<file path="src/rtl/ext_queue.sv">
// ext_queue: immediate-extension unit feeding a DEPTH-entry result queue.
// Extension happens on the way in; the queue absorbs downstream stalls.
// Optional feature macro: EXT_BYPASS_EN. When it is defined, an empty queue
// forwards the extended input straight to the output in the same cycle.
// Handshake contract (both sides): a transfer happens on a rising edge where
// valid and ready are both 1. A producer holds its payload stable while
// valid=1 and ready=0. in_ready is derived only from registered state.
module ext_queue #(
  parameter int IN_W  = 16,
  parameter int OUT_W = 32,
  parameter int DEPTH = 4,
  parameter int OP_W  = 3
) (
  input  logic             clk,
  input  logic             reset,
  input  logic             in_valid,
  output logic             in_ready,
  input  logic [IN_W-1:0]  in_imm,
  input  logic [OP_W-1:0]  in_op,
  output logic             out_valid,
  input  logic             out_ready,
  output logic [OUT_W-1:0] out_data,
  output logic             out_ill,
  output logic [7:0]       ill_cnt
);

  localparam int PTR_W = $clog2(DEPTH);
  localparam int CNT_W = PTR_W + 1;
  localparam int PAD_W = OUT_W - IN_W;

  localparam logic [OP_W-1:0] OP_ZERO   = OP_W'(0);
  localparam logic [OP_W-1:0] OP_SIGN   = OP_W'(1);
  localparam logic [OP_W-1:0] OP_UPPER  = OP_W'(2);
  localparam logic [OP_W-1:0] OP_BRANCH = OP_W'(3);

  // Storage and registered state
  logic [OUT_W-1:0] mem_q [DEPTH];
  logic             ill_mem_q [DEPTH];
  logic [PTR_W-1:0] wr_ptr_q, wr_ptr_d;
  logic [PTR_W-1:0] rd_ptr_q, rd_ptr_d;
  logic [CNT_W-1:0] count_q, count_d;
  logic [7:0]       ill_cnt_q, ill_cnt_d;

  logic [OUT_W-1:0] ext_data;
  logic             ext_ill;
  logic [OUT_W-1:0] sext;
  logic             full, empty;
  logic             bypass;
  logic             push, pop;

  // Extend the incoming immediate according to the op code
  always_comb begin
    sext     = {{PAD_W{in_imm[IN_W-1]}}, in_imm};
    ext_data = '0;
    ext_ill  = 1'b0;
    case (in_op)
      OP_ZERO:   ext_data = {{PAD_W{1'b0}}, in_imm};
      OP_SIGN:   ext_data = sext;
      OP_UPPER:  ext_data = {in_imm, {PAD_W{1'b0}}};
      OP_BRANCH: ext_data = sext << 2;
      default:   ext_ill  = 1'b1;
    endcase
  end

  // Handshake decode, output mux and next-state computation
  always_comb begin
    full  = (count_q == CNT_W'(DEPTH));
    empty = (count_q == '0);
`ifdef EXT_BYPASS_EN
    bypass = empty & in_valid & out_ready;
`else
    bypass = 1'b0;
`endif
    in_ready  = !full;
    // A bypassed transfer is consumed directly and never enters the queue.
    push      = in_valid & in_ready & !bypass;
    pop       = !empty & out_ready;
    out_valid = !empty | bypass;

    out_data = '0;
    out_ill  = 1'b0;
    if (bypass) begin
      out_data = ext_data;
      out_ill  = ext_ill;
    end else if (!empty) begin
      out_data = mem_q[rd_ptr_q];
      out_ill  = ill_mem_q[rd_ptr_q];
    end

    wr_ptr_d = push ? wr_ptr_q + PTR_W'(1) : wr_ptr_q;
    rd_ptr_d = pop  ? rd_ptr_q + PTR_W'(1) : rd_ptr_q;
    count_d  = count_q;
    case ({push, pop})
      2'b10:   count_d = count_q + CNT_W'(1);
      2'b01:   count_d = count_q - CNT_W'(1);
      default: count_d = count_q;
    endcase

    ill_cnt_d = ill_cnt_q;
    if ((push | bypass) & ext_ill & (ill_cnt_q != 8'hFF))
      ill_cnt_d = ill_cnt_q + 8'd1;
  end

  assign ill_cnt = ill_cnt_q;

  // Queue storage write; contents need no reset since count gates visibility
  always_ff @(posedge clk) begin
    if (!reset && push) begin
      mem_q[wr_ptr_q]     <= ext_data;
      ill_mem_q[wr_ptr_q] <= ext_ill;
    end
  end

  // Pointer, occupancy and error-counter registers
  always_ff @(posedge clk) begin
    if (reset) begin
      wr_ptr_q  <= '0;
      rd_ptr_q  <= '0;
      count_q   <= '0;
      ill_cnt_q <= '0;
    end else begin
      wr_ptr_q  <= wr_ptr_d;
      rd_ptr_q  <= rd_ptr_d;
      count_q   <= count_d;
      ill_cnt_q <= ill_cnt_d;
    end
  end

endmodule

</file>
<file path="config.mk">
export PLATFORM = asap7
export DESIGN_NAME = ext_queue
export DESIGN_NICKNAME = d
export VERILOG_FILES = /design/src/rtl/ext_queue.sv
export SDC_FILE = /design/constraint.sdc
export NUM_CORES = 1
export LEC_CHECK = 0
export BUFFER_PORTS_ARGS = -buffer_cell BUFx2_ASAP7_75t_R
export CAP_MARGIN = 0
export CORE_ASPECT_RATIO = 1.4
export CORE_MARGIN = 1.2
export CORE_UTILIZATION = 45
export CORNER = WC
export CTS_BUF_LIST = BUFx4_ASAP7_75t_R BUFx8_ASAP7_75t_R BUFx16f_ASAP7_75t_R
export CTS_CLUSTER_DIAMETER = 20
export CTS_CLUSTER_SIZE = 10
export DETAILED_ROUTE_END_ITERATION = 8
export PLACE_DENSITY_LB_ADDON = 0.15
export SYNTH_ARGS = -nofsm -noshare
export SYNTH_HDL_FRONTEND = slang
export SYNTH_SLANG_ARGS = --single-unit
</file>
<file path="constraint.sdc">
# times in ps, capacitances in fF
create_clock -name clk -period 490 [get_ports clk]
set_input_delay 98 -clock clk [delete_from_list [all_inputs] [get_ports clk]]
set_output_delay 98 -clock clk [all_outputs]
set_load 1 [all_outputs]
</file>
==> key figures, run 1 <==
Status
  • Outcome: finished with violations
  • Failing checks: setup timing

Layout
  • Ratio of cells with drive above 1 in the final layout: between 30% and 40%
  • Fillers: ~1400
  • Antenna Cells: 0
  • Post-route cell area: about 120 sq um
  • Fin nets: a little under 1000
  • Multi-input logic area: 53.6 sq um
  • Register area: 43.5 sq um
  • Area Growth Syn to Fin: 14.6%

STA
  • Worst Tran Pin Value: about 160 ps
  • Clock skew: 10.3 ps
  • RSZ-0062 raised after global routing: true
  • Post-route clock period utilization: 119%
  • Setup TNS: -2902 ps
  • Slew HR: around half
  • Final Hold Fails: 0
  • Final setup viols: 33
  • Achievable Freq: approximately 1700 MHz
  • Final slew viol count: 0
  • Period minus WS final: about 580 ps
  • Setup slack after layout: -94.1 ps

Power and ir drop
  • Worst vdd ir: approximately 0.0031 V
  • Internal power: ~0.00079 W
  • Clock Power Share: between 30% and 40%
  • Logic pwr share: 26.3%
  • Total Power: roughly 0.0011 W
  • Leakage: around 1600 nW
  • Sequential power share: a little over two fifths
  • Switching Share: a little over a quarter
  • P_sw: 0.000280 W
  • PwrDens: 8640 mW/mm^2

Hold path
  • Hold/Removal Path Class: input pin to flop
  • Hold Crit Depth: 3
  • Hold Startpoint: in_imm[1]
  • Hold Path Sink: mem_q[3][1]

Yosys
  • Unique masters post-synth: 34
  • Ys Warns: 1
  • Synth Register Bits: 149
  • Sequential area share after synthesis: approximately two fifths
  • Synth Net Count: about 900
  • Synthesized area: 109 sq um
  • Syn Inst Count: between 800 and 900
  • Mean post-synth cell area: between 0.1 and 0.15 sq um

Setup path
  • Crit Reg-Reg Startpoint: count_q[1]
  • Worst Setup End Kind: output pin
  • Critical Path AT: slightly below 500 ps
  • Critical path required time: ~390 ps
  • Critical path type: flop to output pin
  • FF-to-FF path depth: 7
  • Reg2reg setup slack: between 20 and 25 ps
  • Worst R2R End: mem_q[1][0]
  • Worst Setup Start Kind: flop
  • Crit-path cells: BUFx12f, BUFx16f, OA211x2, OA21x2, BUFx3
  • Slowest stage cell, crit path: DFFHQNx3
  • CP max stage delay: 112 ps
  • Crit path max fanout: 24

Die
  • Core area: between 200 and 250 sq um
  • Initial Utilization: about 46%
  • I/O pin total: between 60 and 70
  • Die Footprint: 323 sq um
  • Die Span Y: a little over 20 microns
  • Rows: 67
  • Die W: 15.5 microns

GRT
  • Vias in the first global route: 7078
  • GRT Util Overall: 9.36%
  • First-pass GRT wire length: between 3000 and 4000 microns
  • Gr ovfl total: 0
  • Largest net degree at the start of global routing: 48

Routing
  • DR vias/cell: 7.23
  • Via count: 7854
  • Final wirelength: around 2500 microns
  • Avg WL per Cell: between 2 and 2.5 microns
  • # DRC: 0
  • DR pass1 iterations: 4
  • Drt first-iter violations: 160
  • Post-DRT Antenna Nets: 0

Flow run
  • MaxCap Viol Count: 0

Placement
  • Port Buffers: 65
  • DP Area: roughly 110 sq um
  • DP HPWL: around 1700 microns
  • Routability Congestion: 0.574

Clock tree
  • Clk buf depth: 2
  • Clock slew at reported path FFs: between 20 and 25 ps
  • H-Tree Level Count: 4
  • Clk Latency, worst-skew pair: 158 ps
  • Total CTS buffers: 17
  • Clk root buf: BUFx4
  • Clock Sinks: roughly 150
  • CTS tree: done
[cell usage after synthesis, drive strengths merged]
master  number  area share (%)
AND4         7            0.66
AOI21       34             3.7
OAI21        5            0.54
DFFHQN     149              40
AND3        22             1.8
AO32        13             1.4
NOR3         2            0.30
AO21       132              11
OR5          1            0.11
AOI211       2            0.32
NOR2         3            0.24
AO211        1            0.21
NAND3        3            0.44
INV        122             4.9
XNOR2        3            0.44
OA21       105             9.9
NAND2       91             7.3
XOR2         1            0.15
BUF         73             5.9
OR4          2            0.20
OA221        1            0.21
AO22         4            0.54
OR3          3            0.24
AND2        25             2.1
OA211       69             7.4
AOI221       2            0.38
[layout make-up]
class	instances	share of cell area (%)
Multi-Input combinational cell	531	43.1
Sequential cell	149	34.9
Timing Repair Buffer	119	9.19
Clock buffer	19	4.60
Inverter	122	4.32
Tap cell	134	3.14
Clock inverter	12	0.749
[kinds of logic (layout without fill, tap and decap cells)]
logic type	count (synthesis)	count (layout)	share of synthesized area, %
AOI/OAI and AO/OA	368	368	35.2
and+or+nand+nor	159	159	13.4
xor gates and xnor gates	4	4	0.591
DFF	149	149	40.0
buffers and inverters	195	272	10.9
[layer usage]
layer / vias up / track usage, % / wire length (microns)
M1: 3097 / - / -
M2: 4322 / 20.6 / 945
M3: 381 / 20.0 / 1310
M4: 54 / 2.58 / 219
M5: 0 / 2.12 / 44
M6: 0 / 0 / 0
M7: - / 0 / 0
[state kept, by name (all words and copies together), names as in the netlist, named ones only]
signal / count
count_q: 3
ill_cnt: 8
wr_ptr_q: 2
ill_mem_q: 4
mem_q: 128
rd_ptr_q: 2
[worst max path at each step]
stage	to	slack, ps	cells after the start
after floorplan	out_data[0]	80	6
after global placement	mem_q[0][1]	50	6
after detailed placement	mem_q[0][1]	52	6
after CTS	out_data[1]	-92	6
after global routing	out_data[0]	-104	5
final	out_data[15]	-94	5
[timing repair]
item,4_1_cts,5_1_grt
gates resized for setup,52,21
hold buffers,5,1
endpoints found under the hold margin,5,2
setup buffers,6,2
pin swaps,8,13
cloned,2,3
setup endpoints to repair,35,35
[worst max-delay path, delay by kind of cell, from the launching register on]
family,cells,cell delay (ps)
flip-flops,1,112
buffers and inverters,3,109
AO/OA/AOI/OAI,2,95
[stage by stage]
| step | setup WS, ps | cells | hold slack, ps | utilization (%) |
|---|---|---|---|---|
| after detailed placement | 52.1 | 1037 | 78.5 | 48.3 |
| after global routing | -104 | 1086 | 0.897 | 52.7 |
| final | -94.1 | 1086 | 7.04 | 52.7 |
| after CTS | -91.9 | 1080 | 0.562 | 52.1 |
| after floorplan | 79.6 | 875 | 75.6 | - |
| after global placement | 49.6 | 1037 | 77.6 | 48.3 |
[power by group through the flow]
stage	Sequential [W]	Combinational, W	Clock, W
2_1_floorplan	0.000459	0.000240	0
3_3_place_gp	0.000463	0.000271	0
3_5_place_dp	0.000463	0.000272	0
4_1_cts	0.000454	0.000279	0.000341
5_1_grt	0.000458	0.000299	0.000351
6_report	0.000454	0.000283	0.000338
[layout by cell type (no fill, tap or decap), types with 7 or more instances in the layout]
cell type,netlist,routed
BUFx16f,0,19
AOI21x1,34,34
NAND2x1,91,86
BUFx2,42,63
OA21x2,105,105
AO21x1,132,132
BUFx3,20,38
AND4x1,7,7
INVx2,2,7
AO32x1,13,13
OA211x2,69,69
DFFHQNx1,149,148
AND3x1,22,22
BUFx6f,7,7
AND2x2,24,24
INVx1,120,119
(Power assumes the default switching activity.)
==> run 2, diff against run 1 <==
--- a/config.mk
+++ b/config.mk
@@ -5,7 +5,7 @@
 export SDC_FILE = /design/constraint.sdc
 export NUM_CORES = 1
 export LEC_CHECK = 0
-export BUFFER_PORTS_ARGS = -buffer_cell BUFx2_ASAP7_75t_R
+export BUFFER_PORTS_ARGS = -buffer_cell BUFx4_ASAP7_75t_R
 export CAP_MARGIN = 0
 export CORE_ASPECT_RATIO = 1.4
 export CORE_MARGIN = 1.2
==> run 2 against run 1 <==
The run still ends with setup timing unresolved. Clock power grew 2%. Wire length is 0.56% higher. Final cell count rose by 0.83%. Via count increased by 1.4%. Clock-buffer cell count increased by 2. Sequential share of layout area down 1.4 points. First-iteration DRC count is 53% higher. Worst hold slack worse by 2.0 ps. Total power rose by 1.6%. Worst setup slack worse by 8.8 ps. Final area grew 4.2%. Clock skew rose by 0.90 ps. Largest power group unchanged.
==> key figures, run 2 (synthesis gave the netlist of run 1 again) <==
Clock tree
  • Total CTS buffers: 17 (unchanged)
  • Clk Latency, worst-skew pair: 160 ps (was 158 ps)
  • H-Tree Level Count: 4 (unchanged)
  • Clock slew at reported path FFs: 21 ps (was 22 ps)
  • Clock Sinks: 149 (unchanged)
  • Clk root buf: BUFx4 (unchanged)
  • CTS tree: done (unchanged)
  • Clk buf depth: 2 (unchanged)

STA
  • Achievable Freq: 1690 MHz (was 1710 MHz)
  • Worst Tran Pin Value: 160 ps (was 158 ps)
  • Final slew viol count: 0 (unchanged)
  • Final setup viols: 33 (unchanged)
  • Final Hold Fails: 0 (unchanged)
  • Period minus WS final: 593 ps (was 584 ps)
  • Setup slack after layout: -103 ps (was -94.1 ps)
  • RSZ-0062 raised after global routing: true (unchanged)
  • Slew HR: 50.0% (was 50.7%)
  • Post-route clock period utilization: 121% (was 119%)
  • Clock skew: 11.2 ps (was 10.3 ps)
  • Hold_ws: 5.07 ps (was 7.04 ps)

Status
  • Outcome: finished with violations (unchanged)
  • Failing checks: setup timing (unchanged)

Routing
  • Via count: 7963 (was 7854)
  • Routed length on M4: 208 microns (was 219 microns)
  • Final wirelength: 2530 microns (was 2520 microns)
  • Drt first-iter violations: 245 (was 160)
  • DR pass1 iterations: 4 (unchanged)
  • Avg WL per Cell: 2.31 microns (was 2.32 microns)
  • DR vias/cell: 7.27 (was 7.23)
  • Post-DRT Antenna Nets: 0 (unchanged)
  • # DRC: 0 (unchanged)
  • M3 routed WL: 1310 microns (about the same)
  • Wire length on M2: 967 microns (was 945 microns)

Die
  • I/O pin total: 66 (unchanged)
  • Core area: 236 sq um (unchanged)
  • Initial Utilization: 45.9% (unchanged)
  • Die Span Y: 20.8 microns (unchanged)
  • Die Footprint: 323 sq um (unchanged)
  • Die W: 15.5 microns (unchanged)
  • Rows: 67 (unchanged)

Placement
  • Routability Congestion: 0.563 (was 0.574)
  • Port Buffers: 65 (unchanged)
  • Placed Cells: 1042 (was 1037)
  • DP Area: 117 sq um (was 114 sq um)
  • DP HPWL: 1660 microns (about the same)

Setup path
  • Reg2reg setup slack: 31 ps (was 22 ps)
  • CP endpoint: out_data[2] (was out_data[15])
  • Worst Setup Start Kind: flop (unchanged)
  • FF-to-FF path depth: 8 (was 7)
  • Crit Reg-Reg Startpoint: count_q[1] (unchanged)
  • Critical path type: flop to output pin (unchanged)
  • Worst R2R End: mem_q[1][16] (was mem_q[1][0])
  • Worst Setup End Kind: output pin (unchanged)
  • Critical Path AT: 495 ps (was 486 ps)
  • Critical path required time: 392 ps (about the same)
  • Crit path max fanout: 8 (was 24)

Layout
  • Largest Register: mem_q (unchanged)
  • Final Non-Filler Cells: 1095 (was 1086)
  • Post-route cell area: 130 sq um (was 124 sq um)
  • Antenna Cells: 0 (unchanged)
  • Area Growth Syn to Fin: 19.4% (was 14.6%)
  • Most frequent cells in the layout: 148 x DFFHQNx1, 132 x AO21x1, 120 x INVx1 (was 148 x DFFHQNx1, 132 x AO21x1, 119 x INVx1)
  • Fin nets: 971 (was 963)
  • Ratio of cells with drive above 1 in the final layout: 39.3% (was 38.8%)
  • Most common cell after layout, fill and taps aside: DFFHQNx1 (unchanged)
  • Largest register FFs: 128 (unchanged)

Flow run
  • MaxCap Viol Count: 0 (unchanged)

Power and ir drop
  • Total Power: 0.00109 W (was 0.00108 W)
  • Leakage: 1830 nW (was 1640 nW)
  • Worst vdd ir: 0.00255 V (was 0.00305 V)
  • PwrDens: 8430 mW/mm^2 (was 8640 mW/mm^2)

GRT
  • First-pass GRT wire length: 3900 microns (was 3790 microns)
  • GRT Util Overall: 9.58% (was 9.36%)
  • Vias in the first global route: 7321 (was 7078)
  • Gr ovfl total: 0 (unchanged)
  • Largest net degree at the start of global routing: 34 (was 48)

Hold path
  • Hold/Removal Path Class: input pin to flop (unchanged)
run 2: worst min-delay path by stage:
stage	startpoint	end	slack, ps	cells after the start
after floorplan	ill_mem_q[3]	ill_mem_q[3]	76	1
after global placement	ill_mem_q[3]	ill_mem_q[3]	78	1
after detailed placement	ill_mem_q[3]	ill_mem_q[3]	79	1
after CTS	out_ready	rd_ptr_q[0]	0.8	3
after global routing	out_ready	flop	2	3
final	out_ready	rd_ptr_q[0]	5	3
run 2: area by class of cell:
class | count | area, sq um
clock buffers | 21 | 5.93
flip-flops and latches | 149 | 43.5
well taps | 134 | 3.91
repair buffers | 127 | 16.4
fillers | 1254 | 107
clock inverters | 11 | 0.889
inverters | 122 | 5.39
multi-input cells | 531 | 53.7
run 2: critical path, cell delays in order, from the launching register on:
cell	delay, ps
DFFHQNx3	122
BUFx12f	45
BUFx6f	33
OA211x2	49
OA21x2	41
BUFx4	41
run 2: repair_timing:
item / in CTS / in global routing
hold buffers: 2 / 0
hold endpoints to repair: 5 / 0
pin swaps: 11 / 8
gates cloned: 6 / 2
gates resized for setup: 90 / 26
setup buffers: 9 / 4
setup endpoints to repair: 35 / 52
run 2: power breakdown:
part | internal (W) | switching, W
Clock | 0.000217 | 0.000128
Sequential | 0.000412 | 0.0000420
Combinational | 0.000178 | 0.000113
run 2: routing by layer:
layer	vias to the layer above	track usage [%]	share of wire [%]
M7	-	0	0
M6	0	0	0
M1	3114	-	-
M3	398	20.5	52
M5	0	2.20	1.9
M4	49	2.40	8.2
M2	4402	21.2	38
run 2: per-stage QoR:
stage	setup WS (ps)	setup TNS (ps)	util, %
3_3_place_gp	37.9	0	49.4
3_5_place_dp	36.3	0	49.4
2_1_floorplan	79.6	0	-
5_1_grt	-118	-3636	54.9
4_1_cts	-107	-3238	54.3
6_report	-103	-3182	54.9
==> run 3, diff against run 2 <==
--- a/config.mk
+++ b/config.mk
@@ -15,7 +15,9 @@
 export CTS_CLUSTER_DIAMETER = 20
 export CTS_CLUSTER_SIZE = 10
 export DETAILED_ROUTE_END_ITERATION = 8
+export GPL_ROUTABILITY_DRIVEN = 0
 export PLACE_DENSITY_LB_ADDON = 0.15
+export REMOVE_ABC_BUFFERS = 1
 export SYNTH_ARGS = -nofsm -noshare
 export SYNTH_HDL_FRONTEND = slang
 export SYNTH_SLANG_ARGS = --single-unit
==> run 3 against run 2 <==
The run still ends with setup timing unresolved. Worst setup slack gained 7.2 ps. Utilization shrank 0.87 points. Sequential share of layout area grew 0.54 points. Global-route usage shrank 0.66 points. Final cell count shrank 1.0%. Flip-flop and latch count is the same. Clock power shrank 3%. Clock-buffer cell count shrank 1. Final area shrank 1.6%. Register-to-register slack gained 6 ps.
==> key figures, run 3 (synthesis gave the netlist of run 1 again) <==
Placement
  • DP HPWL: 1510 microns (was 1660 microns)
  • Port Buffers: 65 (unchanged)
  • DP Area: 116 sq um (was 117 sq um)

GRT
  • Vias in the first global route: 7019 (was 7321)
  • First-pass GRT wire length: 3660 microns (was 3900 microns)
  • Gr ovfl total: 0 (unchanged)
  • GRT Max-Usage Layer: M2 (unchanged)
  • GRT Util Overall: 8.92% (was 9.58%)
  • M2 Use GR: 19.2% (was 21.2%)
  • M3 Usage GRT: 19.2% (was 20.5%)
  • Largest net degree at the start of global routing: 38 (was 34)
  • GR Layer Usage M4: 1.73% (was 2.40%)

Clock tree
  • Clk Latency, worst-skew pair: 158 ps (was 160 ps)
  • Total CTS buffers: 17 (unchanged)
  • Clk root buf: BUFx4 (unchanged)
  • CTS tree: done (unchanged)
  • Clk buf depth: 2 (unchanged)
  • H-Tree Level Count: 4 (unchanged)
  • Clock slew at reported path FFs: 22 ps (was 21 ps)
  • Clock Sinks: 149 (unchanged)

Power and ir drop
  • Leakage: 1770 nW (was 1830 nW)
  • Internal power: 0.000799 W (was 0.000808 W)
  • PwrDens: 8470 mW/mm^2 (was 8430 mW/mm^2)
  • Clock Power Share: 31.2% (was 31.6%)
  • Sequential power share: 41.9% (was 41.6%)
  • Switching Share: 25.9% (about the same)
  • Logic pwr share: 26.9% (was 26.8%)
  • P_sw: 0.000280 W (was 0.000283 W)
  • Total Power: 0.00108 W (was 0.00109 W)
  • Worst vdd ir: 0.00286 V (was 0.00255 V)

Routing
  • DR pass1 iterations: 4 (unchanged)
  • M3 routed WL: 1290 microns (was 1310 microns)
  • DR vias/cell: 7.19 (was 7.27)
  • # DRC: 0 (unchanged)
  • Drt first-iter violations: 193 (was 245)
  • Wire length on M2: 913 microns (was 967 microns)
  • Final wirelength: 2430 microns (was 2530 microns)
  • Avg WL per Cell: 2.24 microns (was 2.31 microns)
  • Routed length on M4: 144 microns (was 208 microns)
  • Via count: 7789 (was 7963)
  • Post-DRT Antenna Nets: 0 (unchanged)

Layout
  • Post-route cell area: 128 sq um (was 130 sq um)
  • Most frequent cells in the layout: 148 x DFFHQNx1, 132 x AO21x1, 120 x INVx1 (unchanged)
  • Largest Register: mem_q (unchanged)
  • Largest register FFs: 128 (unchanged)
  • Area Growth Syn to Fin: 17.5% (was 19.4%)
  • Antenna Cells: 0 (unchanged)
  • Ratio of cells with drive above 1 in the final layout: 38.5% (was 39.3%)
  • Fin nets: 960 (was 971)
  • Most common cell after layout, fill and taps aside: DFFHQNx1 (unchanged)

Status
  • Outcome: finished with violations (unchanged)
  • Failing checks: setup timing (unchanged)

Setup path
  • Critical path type: flop to output pin (unchanged)
  • Critical Path AT: 488 ps (was 495 ps)
  • Critical path required time: 392 ps (about the same)
  • Crit path max fanout: 12 (was 8)
  • Worst Setup Start Kind: flop (unchanged)
  • Worst Setup End Kind: output pin (unchanged)

STA
  • Final slew viol count: 0 (unchanged)
  • RSZ-0062 raised after global routing: true (unchanged)
  • Slew HR: 50.7% (was 50.0%)
  • Worst Tran Pin Value: 158 ps (was 160 ps)
  • Final setup viols: 34 (was 33)
  • Post-route clock period utilization: 120% (was 121%)
  • Achievable Freq: 1710 MHz (was 1690 MHz)
  • Clock skew: 10.4 ps (was 11.2 ps)
  • Final Hold Fails: 0 (unchanged)
  • Setup slack after layout: -95.7 ps (was -103 ps)
  • Period minus WS final: 586 ps (was 593 ps)

Die
  • Die Footprint: 323 sq um (unchanged)
  • I/O pin total: 66 (unchanged)
  • Rows: 67 (unchanged)
  • Die W: 15.5 microns (unchanged)
  • Core area: 236 sq um (unchanged)
  • Die Span Y: 20.8 microns (unchanged)
  • Initial Utilization: 45.9% (unchanged)

Hold path
  • Hold/Removal Path Class: input pin to flop (unchanged)

Flow run
  • MaxCap Viol Count: 0 (unchanged)
==> run 3: cell types whose count changed in the layout (fill, tap and decap cells not counted), moves of 2 or more <==
cell / before / now
BUFx4: 40 / 35
BUFx12f: 15 / 9
BUFx10: 0 / 2
BUFx5: 0 / 5
BUFx4f: 6 / 10
BUFx6f: 36 / 30
BUFx2: 25 / 17
BUFx3: 7 / 9
==> run 3: critical path, stage by stage (launching register included) <==
cell      delay, ps
DFFHQNx3        122
BUFx12f          44
BUFx12f          35
NAND2x1          17
OA211x2          43
OA21x2           34
BUFx4f           25
==> run 3: cell type report <==
| type | count | area [sq um] |
|---|---|---|
| fill | 1274 | 109 |
| multi-input combinational | 531 | 53.6 |
| sequential | 149 | 43.5 |
| timing repair buffer | 116 | 14.6 |
| clock buffer | 20 | 5.69 |
| inverter | 122 | 5.38 |
| tap | 134 | 3.91 |
| clock inverter | 12 | 0.962 |
==> run 3: timing repair <==
| item | in CTS | in global routing |
|---|---|---|
| setup buffers | 5 | 1 |
| gates resized for setup | 78 | 34 |
| pin swaps | 9 | 9 |
| hold buffers | 2 | 0 |
| endpoints found under the hold margin | 6 | 0 |
| gates cloned | 1 | 9 |
| endpoints found under the setup margin | 35 | 35 |
==> run 3: final timing paths <==
path                              startpoint  depth (start not counted)           end  slack, ps
worst max-delay path                    flop                          6   out_data[0]        -96
worst min register to register  ill_mem_q[3]                          1  ill_mem_q[3]         78
worst max register to register    count_q[1]                          6  mem_q[2][28]         37
worst min-delay path               out_ready                          3   rd_ptr_q[0]          6
==> run 3: stage by stage <==
stage	hold slack, ps	TNS [ps]	instances	util, %	setup slack [ps]
after detailed placement	78.7	0	1034	49.0	47.6
after floorplan	75.8	-33306	802	-	-519
final	6.21	-3027	1084	54.0	-95.7
after global routing	1.25	-3488	1084	54.0	-108
after CTS	3.10	-2835	1074	52.9	-97.4
after global placement	77.5	0	1034	49.0	53.0
==> run 3: power groups by stage <==
stage	logic [W]	clock network, W	registers, W
6_report	0.000290	0.000337	0.000453
5_1_grt	0.000306	0.000351	0.000457
4_1_cts	0.000286	0.000340	0.000453
3_5_place_dp	0.000276	0	0.000462
3_3_place_gp	0.000275	0	0.000462
2_1_floorplan	0.000232	0	0.000462
==> run 3: layer usage <==
metal,vias to the layer above,part of all wire (%)
M7,-,0
M6,0,0
M5,0,3.1
M4,66,5.9
M3,342,53
M2,4289,38
M1,3092,-
